==> config.mk <==
export PLATFORM = ihp-sg13g2
export DESIGN_NAME = hex_entry
export DESIGN_NICKNAME = d
export VERILOG_FILES = /design/src/rtl/hex_entry_pkg.sv /design/src/rtl/debounce_edge.sv /design/src/rtl/hex_entry.sv
export SDC_FILE = /design/constraint.sdc
export NUM_CORES = 1
export LEC_CHECK = 0
export BUFFER_PORTS_ARGS = -buffer_cell sg13g2_buf_2
export CORE_UTILIZATION = 60
export DETAILED_ROUTE_END_ITERATION = 7
export MAX_ROUTING_LAYER = Metal4
export PLACE_DENSITY_LB_ADDON = 0.05
export SLEW_MARGIN = 20
export SYNTH_ARGS = -nofsm -noshare
export SYNTH_HDL_FRONTEND = slang
export SYNTH_SLANG_ARGS = --single-unit
==> constraint.sdc <==
create_clock -name clk_in -period 1.4 [get_ports clk_in]
set_input_delay 0.14 -clock clk_in [delete_from_list [all_inputs] [get_ports clk_in]]
set_output_delay 0.14 -clock clk_in [all_outputs]
set_load 0.01 [all_outputs]
==> src/rtl/hex_entry_pkg.sv <==
`default_nettype none
// ============================================================================
// Module   : hex_entry_pkg
// Purpose  : Shared types and constants for the hex_entry block: entry FSM
//            state encoding and button index assignments.
// Revision : 1.0 - initial release
// ============================================================================
package hex_entry_pkg;

  // Entry FSM states; digit count is tracked separately so HOLD can keep 1 or 2.
  typedef enum logic [1:0] {
    EMPTY = 2'd0,
    ONE   = 2'd1,
    FULL  = 2'd2,
    HOLD  = 2'd3
  } state_t;

  // Button bit positions within BTN[2:0].
  localparam int BTN_ENTER  = 0;
  localparam int BTN_COMMIT = 1;
  localparam int BTN_CLEAR  = 2;

  // Buttons are active-low; this is the idle (not pressed) level.
  localparam logic BTN_RELEASED = 1'b1;

endpackage : hex_entry_pkg
`default_nettype wire

==> src/rtl/debounce_edge.sv <==
`default_nettype none
// ============================================================================
// Module   : debounce_edge
// Purpose  : One active-low button: 2-FF synchroniser, stability counter and
//            a single-cycle press pulse on an accepted released->pressed change.
// Revision : 1.0 - initial release
// ============================================================================
module debounce_edge
  import hex_entry_pkg::*;
#(
  parameter int DEBOUNCE_CYCLES = 240000,
  parameter int CNT_W           = 18
) (
  input  logic clk_in,
  input  logic rst_n_in,
  input  logic btn_raw,
  output logic press
);

  localparam logic [CNT_W-1:0] c_cnt_last = CNT_W'(DEBOUNCE_CYCLES - 1);

  logic             r_sync_meta;
  logic             r_sync;
  logic             r_stable;
  logic [CNT_W-1:0] r_cnt;
  logic             r_press;

  // Synchronise, count consecutive disagreeing cycles, accept the new level
  // once it has persisted long enough, and flag only the press direction.
  always_ff @(posedge clk_in) begin
    if (!rst_n_in) begin
      r_sync_meta <= BTN_RELEASED;
      r_sync      <= BTN_RELEASED;
      r_stable    <= BTN_RELEASED;
      r_cnt       <= '0;
      r_press     <= 1'b0;
    end else begin
      r_sync_meta <= btn_raw;
      r_sync      <= r_sync_meta;
      r_press     <= 1'b0;
      if (r_sync == r_stable) begin
        r_cnt <= '0;
      end else if (r_cnt == c_cnt_last) begin
        r_stable <= r_sync;
        r_cnt    <= '0;
        r_press  <= (r_sync != BTN_RELEASED);
      end else begin
        r_cnt <= r_cnt + 1'b1;
      end
    end
  end

  assign press = r_press;

endmodule : debounce_edge
`default_nettype wire

==> src/rtl/hex_entry.sv <==
`default_nettype none
// ============================================================================
// Module   : hex_entry
// Purpose  : Debounces ENTER/COMMIT/CLEAR buttons, samples SW as a hex nibble
//            per ENTER, assembles up to two nibbles and offers the byte on a
//            valid/ready handshake.
// Config   : HEX_ENTRY_ECHO_EN adds echo_data (live view of the entry byte).
// Revision : 1.0 - initial release
// ============================================================================
module hex_entry
  import hex_entry_pkg::*;
#(
  parameter int DEBOUNCE_CYCLES = 240000,
  parameter int CNT_W           = 18
) (
  input  logic       clk_in,
  input  logic       rst_n_in,
  input  logic [3:0] SW,
  input  logic [2:0] BTN,
  output logic [7:0] out_data,
  output logic       out_valid,
  input  logic       out_ready,
  output logic [1:0] digit_cnt,
  output logic       busy
`ifdef HEX_ENTRY_ECHO_EN
  ,
  output logic [7:0] echo_data
`endif
);

  logic [3:0] r_sw_meta;
  logic [3:0] r_sw_sync;
  logic [2:0] w_press;

  state_t     r_state;
  state_t     w_state_nxt;
  logic [7:0] r_shift;
  logic [7:0] w_shift_nxt;
  logic [7:0] r_out_data;
  logic [7:0] w_out_data_nxt;
  logic [1:0] r_digit_cnt;
  logic [1:0] w_digit_cnt_nxt;

  // Two-stage synchroniser for the switch nibble.
  always_ff @(posedge clk_in) begin
    if (!rst_n_in) begin
      r_sw_meta <= '0;
      r_sw_sync <= '0;
    end else begin
      r_sw_meta <= SW;
      r_sw_sync <= r_sw_meta;
    end
  end

  generate
    for (genvar gi = 0; gi < 3; gi++) begin : g_btn
      debounce_edge #(
        .DEBOUNCE_CYCLES(DEBOUNCE_CYCLES),
        .CNT_W          (CNT_W)
      ) u_debounce (
        .clk_in  (clk_in),
        .rst_n_in(rst_n_in),
        .btn_raw (BTN[gi]),
        .press   (w_press[gi])
      );
    end
  endgenerate

  // Entry FSM and data registers.
  always_ff @(posedge clk_in) begin
    if (!rst_n_in) begin
      r_state     <= EMPTY;
      r_shift     <= '0;
      r_out_data  <= '0;
      r_digit_cnt <= '0;
    end else begin
      r_state     <= w_state_nxt;
      r_shift     <= w_shift_nxt;
      r_out_data  <= w_out_data_nxt;
      r_digit_cnt <= w_digit_cnt_nxt;
    end
  end

  // Next-state logic; CLEAR beats COMMIT beats ENTER, and HOLD ignores
  // every button until the byte has been taken.
  always_comb begin
    w_state_nxt     = r_state;
    w_shift_nxt     = r_shift;
    w_out_data_nxt  = r_out_data;
    w_digit_cnt_nxt = r_digit_cnt;
    case (r_state)
      EMPTY, ONE, FULL: begin
        if (w_press[BTN_CLEAR]) begin
          w_state_nxt     = EMPTY;
          w_shift_nxt     = '0;
          w_digit_cnt_nxt = 2'd0;
        end else if (w_press[BTN_COMMIT]) begin
          if (r_state != EMPTY) begin
            w_state_nxt    = HOLD;
            w_out_data_nxt = r_shift;
          end
        end else if (w_press[BTN_ENTER]) begin
          if (r_state == EMPTY) begin
            w_state_nxt     = ONE;
            w_shift_nxt     = {4'h0, r_sw_sync};
            w_digit_cnt_nxt = 2'd1;
          end else if (r_state == ONE) begin
            w_state_nxt     = FULL;
            w_shift_nxt     = {r_shift[3:0], r_sw_sync};
            w_digit_cnt_nxt = 2'd2;
          end
        end
      end
      HOLD: begin
        if (out_ready) begin
          w_state_nxt     = EMPTY;
          w_shift_nxt     = '0;
          w_digit_cnt_nxt = 2'd0;
        end
      end
      default: begin
        w_state_nxt = EMPTY;
      end
    endcase
  end

  assign out_data  = r_out_data;
  assign out_valid = (r_state == HOLD);
  assign busy      = (r_state == HOLD);
  assign digit_cnt = r_digit_cnt;

`ifdef HEX_ENTRY_ECHO_EN
  assign echo_data = r_shift;
`endif

endmodule : hex_entry
`default_nettype wire
* Yosys cells after proc, flatten, opt, wreduce, memory -nomap -nowiden
Index checks and enable logic that the tools add are counted.
** Storage, ports and cells
- Register bits after elaboration :: 94
- Input port bits :: 10
- Output and inout bits :: 12
- Logic and storage cells :: 84
** Cells by class
- Add/sub/neg operators :: 3
- Eq/ne operators :: 16
- Multiplexer cells :: 18
- Bitwise gates (word level) :: 11
- Reduce and logical (&&, ||, !) cells :: 15
** Operators with widths (count)
- adder 18 x 1 -> 18 bit, second input constant :: 3
- == test 18 bit, second input constant :: 3
- 2-to-1 mux 8 bit :: 6
- OR reduction 3 bit :: 7
- 2-to-1 mux 2 bit :: 9
- one-hot mux 8 bit (2 select lines) :: 1
- AND reduction 4 bit :: 3
- NOT 1 bit :: 11
- inequality test 4 x 3 -> 1 bit, second input constant :: 2
- one-hot mux 2 bit (2 select lines) :: 2
- AND reduction 2 bit :: 3
- inequality test 5 x 3 -> 1 bit, second input constant :: 1
- == test 2 bit, second input constant :: 2
- inequality test 4 x 1 -> 1 bit, second input constant :: 1
- == test 1 bit :: 3
- inequality test 3 x 1 -> 1 bit, second input constant :: 1
- inequality test 3 x 2 -> 1 bit, second input constant :: 1
- == test 2 x 1 -> 1 bit, second input constant :: 1
- zero test 2 bit :: 1
- inequality test 2 bit, second input constant :: 1
- nonzero test 2 bit :: 1

* Longest topological paths before layout
Gate-level depths: netlist of run 1.
- Depth in word-level cells :: 7
- Depth in mapped cells :: 8
- Mapped depth without buffers :: 5

* Cells and area by module
Synthesis of run 1 repeated with hierarchy kept, for this count alone.
** Unflattened totals
- Cells, all modules :: 437
- Area total of the unflattened synthesis :: 8081.3 µm²
** Modules (own cells, without submodules)
- debounce_edge at g_btn[0].u_debounce ... :: times used 2, cells each 106, area each 1923.3 µm², sequential area each 1077.8 µm²
- hex_entry :: times used 1, cells each 119, area each 2298.8 µm², sequential area each 1371.7 µm²
- debounce_edge at g_btn[2].u_debounce :: times used 1, cells each 106, area each 1936.0 µm², sequential area each 1077.8 µm²

* Worst setup path before layout of run 1
Ideal clock, no wire load.
- Kind :: register to register
- Start point :: reg g_btn[1].u_debounce.r_cnt[1]
- End point :: reg g_btn[1].u_debounce.r_cnt[16]
- Setup time :: 0.120 ns
- Arrival time :: 0.981 ns
- Required time :: 1.280 ns
- Path slack :: 0.299 ns
- Cell stages (with the launch flop) :: 7
- Buffers on the path :: 1
- Period minus slack after synthesis :: 1.101 ns
- Path through :: dfrbpq_1 nand4_1 buf_4 nor4_2 nand4_1 xor2_1 nor2_2
** Between the ends
- Word-level cells in the longest chain between the ends :: 2
- Elaborated cells on any way between the ends :: 3
- Classes of those cells :: add/sub (1); eq/ne (1); reduce/logical (1)
** Ends and longest elaborated chain
- from (decl) :: line debounce_edge.sv:25 : logic [CNT_W-1:0] r_cnt;
- from (signal assigned) :: line debounce_edge.sv:48 : r_cnt <= r_cnt + 1'b1;
- parallel branches: the longest is 2 deep, another holds adder 18 x 1 -> 18 bit
Parallel ways; which one is timed is not known.
A chain may end at the register's enable or synchronous reset.

* Worst setup path in the final report of run 1
- Start point :: reg g_btn[0].u_debounce.r_cnt[0]
- End point :: reg g_btn[0].u_debounce.r_cnt[11]
** Between the ends
- Word-level cells in the longest chain between the ends :: 2
- Elaborated cells on any way between the ends :: 3
- Classes of those cells :: add/sub (1); eq/ne (1); reduce/logical (1)
** Ends and longest elaborated chain (line)
- from (decl) :: debounce_edge.sv:25
- from (signal assigned) :: debounce_edge.sv:48
- parallel branches: the longest is 2 deep, another holds adder 18 x 1 -> 18 bit
Parallel ways; which one is timed is not known.

==> results.tsv, run 1 <==
stage	metric	value	unit
setup_path	worst-path cell chain	and4_1, and4_2, buf_2, nand4_1, xnor2_1, nor2_1	
drt	DRT Pass-1 Iters	4	
pwr	Int Pwr	4.52	mW
pwr	combinational share of power	1.7	%
floorplan	die footprint	22200	um^2
yosys	Yosys reg bits	94	
clocking	post-CTS setup buffers	0	
setup_path	Crit. Startpoint	g_btn[0].u_debounce.r_cnt[0]	
layout	antenna cells	0	
min_path	hold crit path type	in2reg	
yosys	share of the synthesized area in the top cell type	58.9	%
yosys	synthesized area per cell	18.8	um^2
yosys	synth warn	1	
layout	area delta synth->final	17.5	%
place	RePlAce Congestion	0.609	
sta	worst relative slew slack	87.4	%
grt	first-pass GRT wire length	17000	um
sta	final setup fails	0	
place	Port-buffer cells	21	
sta	unrepaired setup endpoints after global routing	false	
pwr	Clk pwr share	28.6	%
floorplan	row count	29	
sta	Slew @ Worst Pin	0.316	ns
yosys	ys flop type	dfrbpq_1	
yosys	post-synthesis cell count	416	
clocking	Clock Sinks	94	
setup_path	crit path buf inv count	1	
setup_path	Crit path max-delay family	simple AND/OR/NAND/NOR gates	
floorplan	io pins	22	
drt	Metal3 WL post-DR	3970	um
pwr	register share of total power	69.7	%
sta	FMAX	0.779	GHz
clocking	clock tree buffer depth	2	
pwr	pwr/cell area	567	nW/um^2
sta	Hold Vio Cnt, Final	0	
setup_path	Setup crit start kind	register	
sta	max-fanout violation count	1	
setup_path	CP max stage delay	0.26	ns
clocking	Inserted Clock Buffers	17	
yosys	sequential area share after synthesis	58.9	%
min_path	hold path startpoint	rst_n_in	
outcome	failing checks	fanout limit	
yosys	top cells by area in the synthesized netlist	dfrbpq_1, nor2_1, xor2_1	
layout	final core occ	73.6	%
pwr	switch share	13.1	%
grt	vias in the first global route	3174	
setup_path	CP Max Fanout	7	
drt	via count	2933	
floorplan	Tapcells	0	
clocking	worst skew pair latency	0.34	ns
grt	Total GRT Usage	9.15	%
drt	DRT antenna net count	0	
sta	Layout Skew	0.00306	ns
drt	Routed Wire Length	9680	um
grt	largest net degree at the start of global routing	17	
setup_path	CP max stage cell	and4_2	
setup_path	worst endpoint data arrival time	1.50	ns
drt	Via density	5.22	
setup_path	crit path kind	reg2reg	
sta	Slew Viols, Final	0	
sta	fin crit share	91.7	%
sta	min cycle time layout	1.28	ns
drt	Metal4 WL	88	um
floorplan	Die W	149	um
pwr	Pleak	248	nW
sta	Hold WS	0.0244	ns
layout	share of cells above drive strength 1	9.07	%
yosys	synth unique cells	31	
yosys	Synth Cell Area	7820	um^2
grt	total grt overflow	0	
drt	routed length per instance	17.2	um
setup_path	reg2reg start	g_btn[0].u_debounce.r_cnt[0]	
setup_path	Setup crit end kind	register	
yosys	most frequent cell after synthesis	dfrbpq_1	
floorplan	Die Y	149	um
yosys	Commonest cells post-synth	dfrbpq_1, nor2_1, nand2_1	
drt	drt drc	0	
grt	antenna violations before repair	0	
pwr	VDD IR max	7.27	mV
drt	routed length on Metal2	5630	um
outcome	status	finished, violations left	
clocking	Root Buffer	buf_4	
floorplan	starting density of the core	62.7	%
drt	drt initial violations	128	
clocking	Worst-path clk slew	0.03	ns
yosys	area leader, netlist	dfrbpq_1	
setup_path	CP Data Required Time	1.62	ns
layout	nets	572	
place	Detail Placement HPWL	7070	um
clocking	TritonCTS clock tree	built	
pwr	sw power	683	uW
floorplan	CORE AREA	12500	um^2
clocking	CTS HTree Levels	4	
sta	TNS Setup	0	ns
run	max cap viols	0	
power groups by stage:
stage | clock [mW] | sequential, mW | combinational (mW)
after floorplan | 0 | 3.66 | 0.0540
after global placement | 0 | 3.67 | 0.0706
after detailed placement | 0 | 3.67 | 0.0720
after CTS | 1.54 | 3.63 | 0.0839
after global routing | 1.63 | 3.63 | 0.101
final | 1.49 | 3.63 | 0.0876
logic make-up (layout without fill, tap and decap cells):
logic type / count (synthesis) / count (layout) / share of synthesized area, %
mux: 3 / 3 / 0.696
other cells: 1 / 94 / 0.0929
compound gates: 21 / 21 / 2.51
xor+xnor: 56 / 56 / 10.4
simple gates: 214 / 214 / 24.1
buf+inv: 27 / 80 / 3.27
flops: 94 / 94 / 58.9
what timing repair did:
item / 4_1_cts / 5_1_grt
endpoints found under the hold margin: 7 / 0
hold buffers: 7 / 0
gates resized for setup: 0 / 2
setup endpoints to repair: 0 / 7
per-layer routing:
metal / share of wire, % / up-vias / GRT usage, %
Metal5: 0 / - / -
Metal4: 0.91 / 0 / 0
Metal2: 58 / 1271 / 17.4
Metal1: - / 1642 / -
Metal3: 41 / 20 / 9.86
worst min-delay path: cells and delay by family:
family,cells,cell delay (ns)
buffers and inverters,1,0.08
and+or+nand+nor,2,0.11
path summary, 6_finish.rpt:
check,endpoint,slack [ns],depth (start not counted)
worst min register to register,r_sw_sync[0],0.27,1
worst max register to register,g_btn[0].u_debounce.r_cnt[11],0.12,6
worst min-delay path,g_btn[1].u_debounce.r_cnt[6],0.02,3
worst max-delay path,g_btn[0].u_debounce.r_cnt[11],0.12,6
stage by stage:
| step | power (mW) | area [um^2] | cells | setup WS [ns] |
|---|---|---|---|---|
| CTS | 5.25 | 9180 | 562 | 0.0747 |
| detailed placement | 3.74 | 8660 | 536 | 0.0931 |
| finish | 5.20 | 9180 | 562 | 0.116 |
| global placement | 3.74 | 8660 | 536 | 0.155 |
| floorplan | 3.72 | 8490 | 509 | 0.299 |
| global route | 5.36 | 9180 | 562 | 0.00555 |
layout make-up:
type	instances	area (um^2)
flip-flops and latches	94	4600
fillers	558	3290
multi-input cells	294	2950
clock inverters	2	10.9
inverters	13	70.8
repair buffers	48	474
tie cells	94	682
clock buffers	17	392
cells in the final DEF, fill, tap and decap left out, types with 18 or more instances in the layout:
| master | synthesis | routed |
|---|---|---|
| tiehi | 1 | 94 |
| xnor2_1 | 23 | 23 |
| nor2_1 | 69 | 69 |
| a21oi_1 | 18 | 18 |
| xor2_1 | 33 | 33 |
| nand3_1 | 20 | 20 |
| dfrbpq_1 | 94 | 94 |
| nand2b_1 | 19 | 19 |
| buf_2 | 2 | 25 |
| nand2_1 | 35 | 35 |
sequential cells by signal, indices dropped and copies added, names as in the netlist, 4 cells and up:
name	count
g_btn.u_debounce.r_cnt	54
out_data	8
r_shift	8
r_sw_meta	4
r_sw_sync	4
Note: power is estimated with default switching activity, not from simulation.
==> run 2: changes to the inputs <==
--- a/config.mk
+++ b/config.mk
@@ -6,7 +6,7 @@
 export NUM_CORES = 1
 export LEC_CHECK = 0
 export BUFFER_PORTS_ARGS = -buffer_cell sg13g2_buf_2
-export CORE_UTILIZATION = 60
+export CORE_UTILIZATION = 50
 export DETAILED_ROUTE_END_ITERATION = 7
 export MAX_ROUTING_LAYER = Metal4
 export PLACE_DENSITY_LB_ADDON = 0.05
==> results.tsv, run 2 (same netlist as run 1, synthesis figures left out) <==
stage	metric	value	unit	change
floorplan	Die W	160	um	+7.3%
setup_path	Reg-to-Reg End	g_btn[0].u_debounce.r_cnt[11]		
layout	antenna cells	0		unchanged
drt	drt drc	0		unchanged
grt	first-pass GRT wire length	17400	um	+2.0%
drt	via count	2879		-1.8%
setup_path	instance count on the critical path	6		unchanged
clocking	CTS HTree Levels	4		unchanged
layout	Biggest register	g_btn.u_debounce.r_cnt		
sta	FMAX	0.779	GHz	about the same
setup_path	Crit path max-delay family	simple AND/OR/NAND/NOR gates		
grt	total grt overflow	0		unchanged
drt	Routed Wire Length	9850	um	+1.8%
clocking	Root Buffer	buf_4		
layout	max reg flops	54		unchanged
setup_path	cells on worst reg2reg path	6		unchanged
floorplan	row count	32		+10%
grt	antenna violations before repair	0		unchanged
floorplan	Die Y	160	um	+7.3%
outcome	failing checks	fanout limit		
setup_path	CP Data Required Time	1.61	ns	about the same
sta	fin crit share	91.7	%	about the same
floorplan	io pins	22		unchanged
clocking	clock tree buffer depth	2		unchanged
outcome	status	finished, violations left		
clocking	TritonCTS clock tree	built		
drt	Via density	5.12		-1.8%
setup_path	CP Max Fanout	8		+1
place	RePlAce Congestion	0.586		-3.8%
sta	worst relative slew slack	87.7	%	+0.26 points
setup_path	most used cell, CP	and4_2		
sta	Slew @ Worst Pin	0.309	ns	-0.00650 ns
grt	vias in the first global route	3134		-1.3%
drt	DRT Pass-1 Iters	4		unchanged
place	Port-buffer cells	21		unchanged
layout	area delta synth->final	17.4	%	about the same
setup_path	Setup crit start kind	register		
clocking	Worst-path clk slew	0.03	ns	about the same
sta	Layout Skew	0.00451	ns	+0.00145 ns
sta	final setup fails	0		unchanged
sta	min cycle time layout	1.28	ns	+0.000537 ns
sta	Slew Viols, Final	0		unchanged
setup_path	CP endpoint	g_btn[0].u_debounce.r_cnt[11]		
place	Detail Placement HPWL	7310	um	+3.3%
sta	max-fanout violation count	1		unchanged
run	max cap viols	0		unchanged
layout	post-route insts no fill	562		unchanged
drt	drt initial violations	132		+3.1%
setup_path	worst endpoint data arrival time	1.49	ns	about the same
clocking	Inserted Clock Buffers	17		unchanged
floorplan	Tapcells	0		unchanged
layout	final core occ	61.0	%	-13 points
place	dpl cells	535		-0.19%
setup_path	Crit. Startpoint	g_btn[0].u_debounce.r_cnt[0]		
pwr	pwr/cell area	568	nW/um^2	+0.27%
setup_path	crit path kind	reg2reg		
layout	most frequent cells in the layout	dfrbpq_1, tiehi, nor2_1		
setup_path	reg2reg start	g_btn[0].u_debounce.r_cnt[0]		
clocking	worst skew pair latency	0.33	ns	about the same
setup_path	Setup crit end kind	register		
floorplan	starting density of the core	52.0	%	-11 points
sta	Hold Vio Cnt, Final	0		unchanged
setup_path	crit path buf inv count	1		unchanged
pwr	Pleak	400	nW	+61%
drt	routed length per instance	17.5	um	+1.8%
floorplan	CORE AREA	15000	um^2	+21%
clocking	Clock Sinks	94		unchanged
floorplan	die footprint	25600	um^2	+15%
setup_path	worst-path cell chain	and4_2, and4_2, buf_2, nand4_1, xnor2_1, nor2_1		
grt	largest net degree at the start of global routing	17		unchanged
min_path	hold crit path type	in2reg		
layout	share of cells above drive strength 1	9.07	%	unchanged
layout	nets	572		unchanged
setup_path	Reg2Reg Setup Slack	0.12	ns	about the same
setup_path	CP max stage delay	0.24	ns	-0.02 ns
grt	Total GRT Usage	7.96	%	-1.2 points
setup_path	CP max stage cell	and4_2		
drt	DRT antenna net count	0		unchanged
pwr	VDD IR max	6.77	mV	-6.9%
## run 2: cell types whose count changed in the layout (fill, tap and decap cells not counted)
cell	change
buf_8	-1
and4_1	-1
buf_1	+1
and4_2	+1
buf_2	-1
buf_4	+1
## run 2: final cells by class
type	instances	area [um^2]
clock inverters	2	10.9
fillers	799	5860
inverters	13	70.8
clock buffers	17	392
repair buffers	48	463
multi-input cells	294	2950
tie cells	94	682
flip-flops and latches	94	4600
## run 2: how the worst min path moves through the flow
stage | startpoint | to | slack (ns) | cells past startpoint
CTS | rst_n_in | g_btn[0].u_debounce.r_stable | 0.02 | 2
detailed placement | r_sw_meta[2] | r_sw_sync[2] | 0.25 | 1
floorplan | SW[0] | r_sw_meta[0] | 0.23 | 1
global placement | r_sw_meta[3] | r_sw_sync[3] | 0.25 | 1
global route | rst_n_in | g_btn[0].u_debounce.r_stable | 0.01 | 2
finish | rst_n_in | g_btn[0].u_debounce.r_stable | 0.02 | 2
## run 2: repair_timing
action,CTS,global route
hold endpoints to repair,7,0
setup endpoints to repair,0,9
setup buffers,0,1
resized for setup,0,1
hold buffers,7,0
## run 2: report_power, final
part	internal, mW	switching, mW	total (mW)
combinational	0.0316	0.0541	0.0857
sequential	3.62	0.00576	3.63
clock	0.866	0.633	1.50
total	4.52	0.693	5.21
## run 2: through the flow
step	hold WS (ns)	cell area, um^2	setup slack (ns)	power (mW)	setup TNS (ns)
6_report	0.0236	9170	0.116	5.21	0
5_1_grt	0.0149	9170	-0.00923	5.38	-0.00923
4_1_cts	0.0166	9160	0.0686	5.26	0
3_5_place_dp	0.253	8650	0.0759	3.74	0
3_3_place_gp	0.250	8650	0.138	3.74	0
2_1_floorplan	0.231	8490	0.299	3.72	0
## run 2: layer usage
layer | global-route usage (%) | routed length [um] | part of all wire, %
Metal4 | 0 | 49 | 0.50
Metal3 | 9.02 | 4220 | 43
Metal5 | - | 0 | 0
Metal2 | 14.5 | 5590 | 57
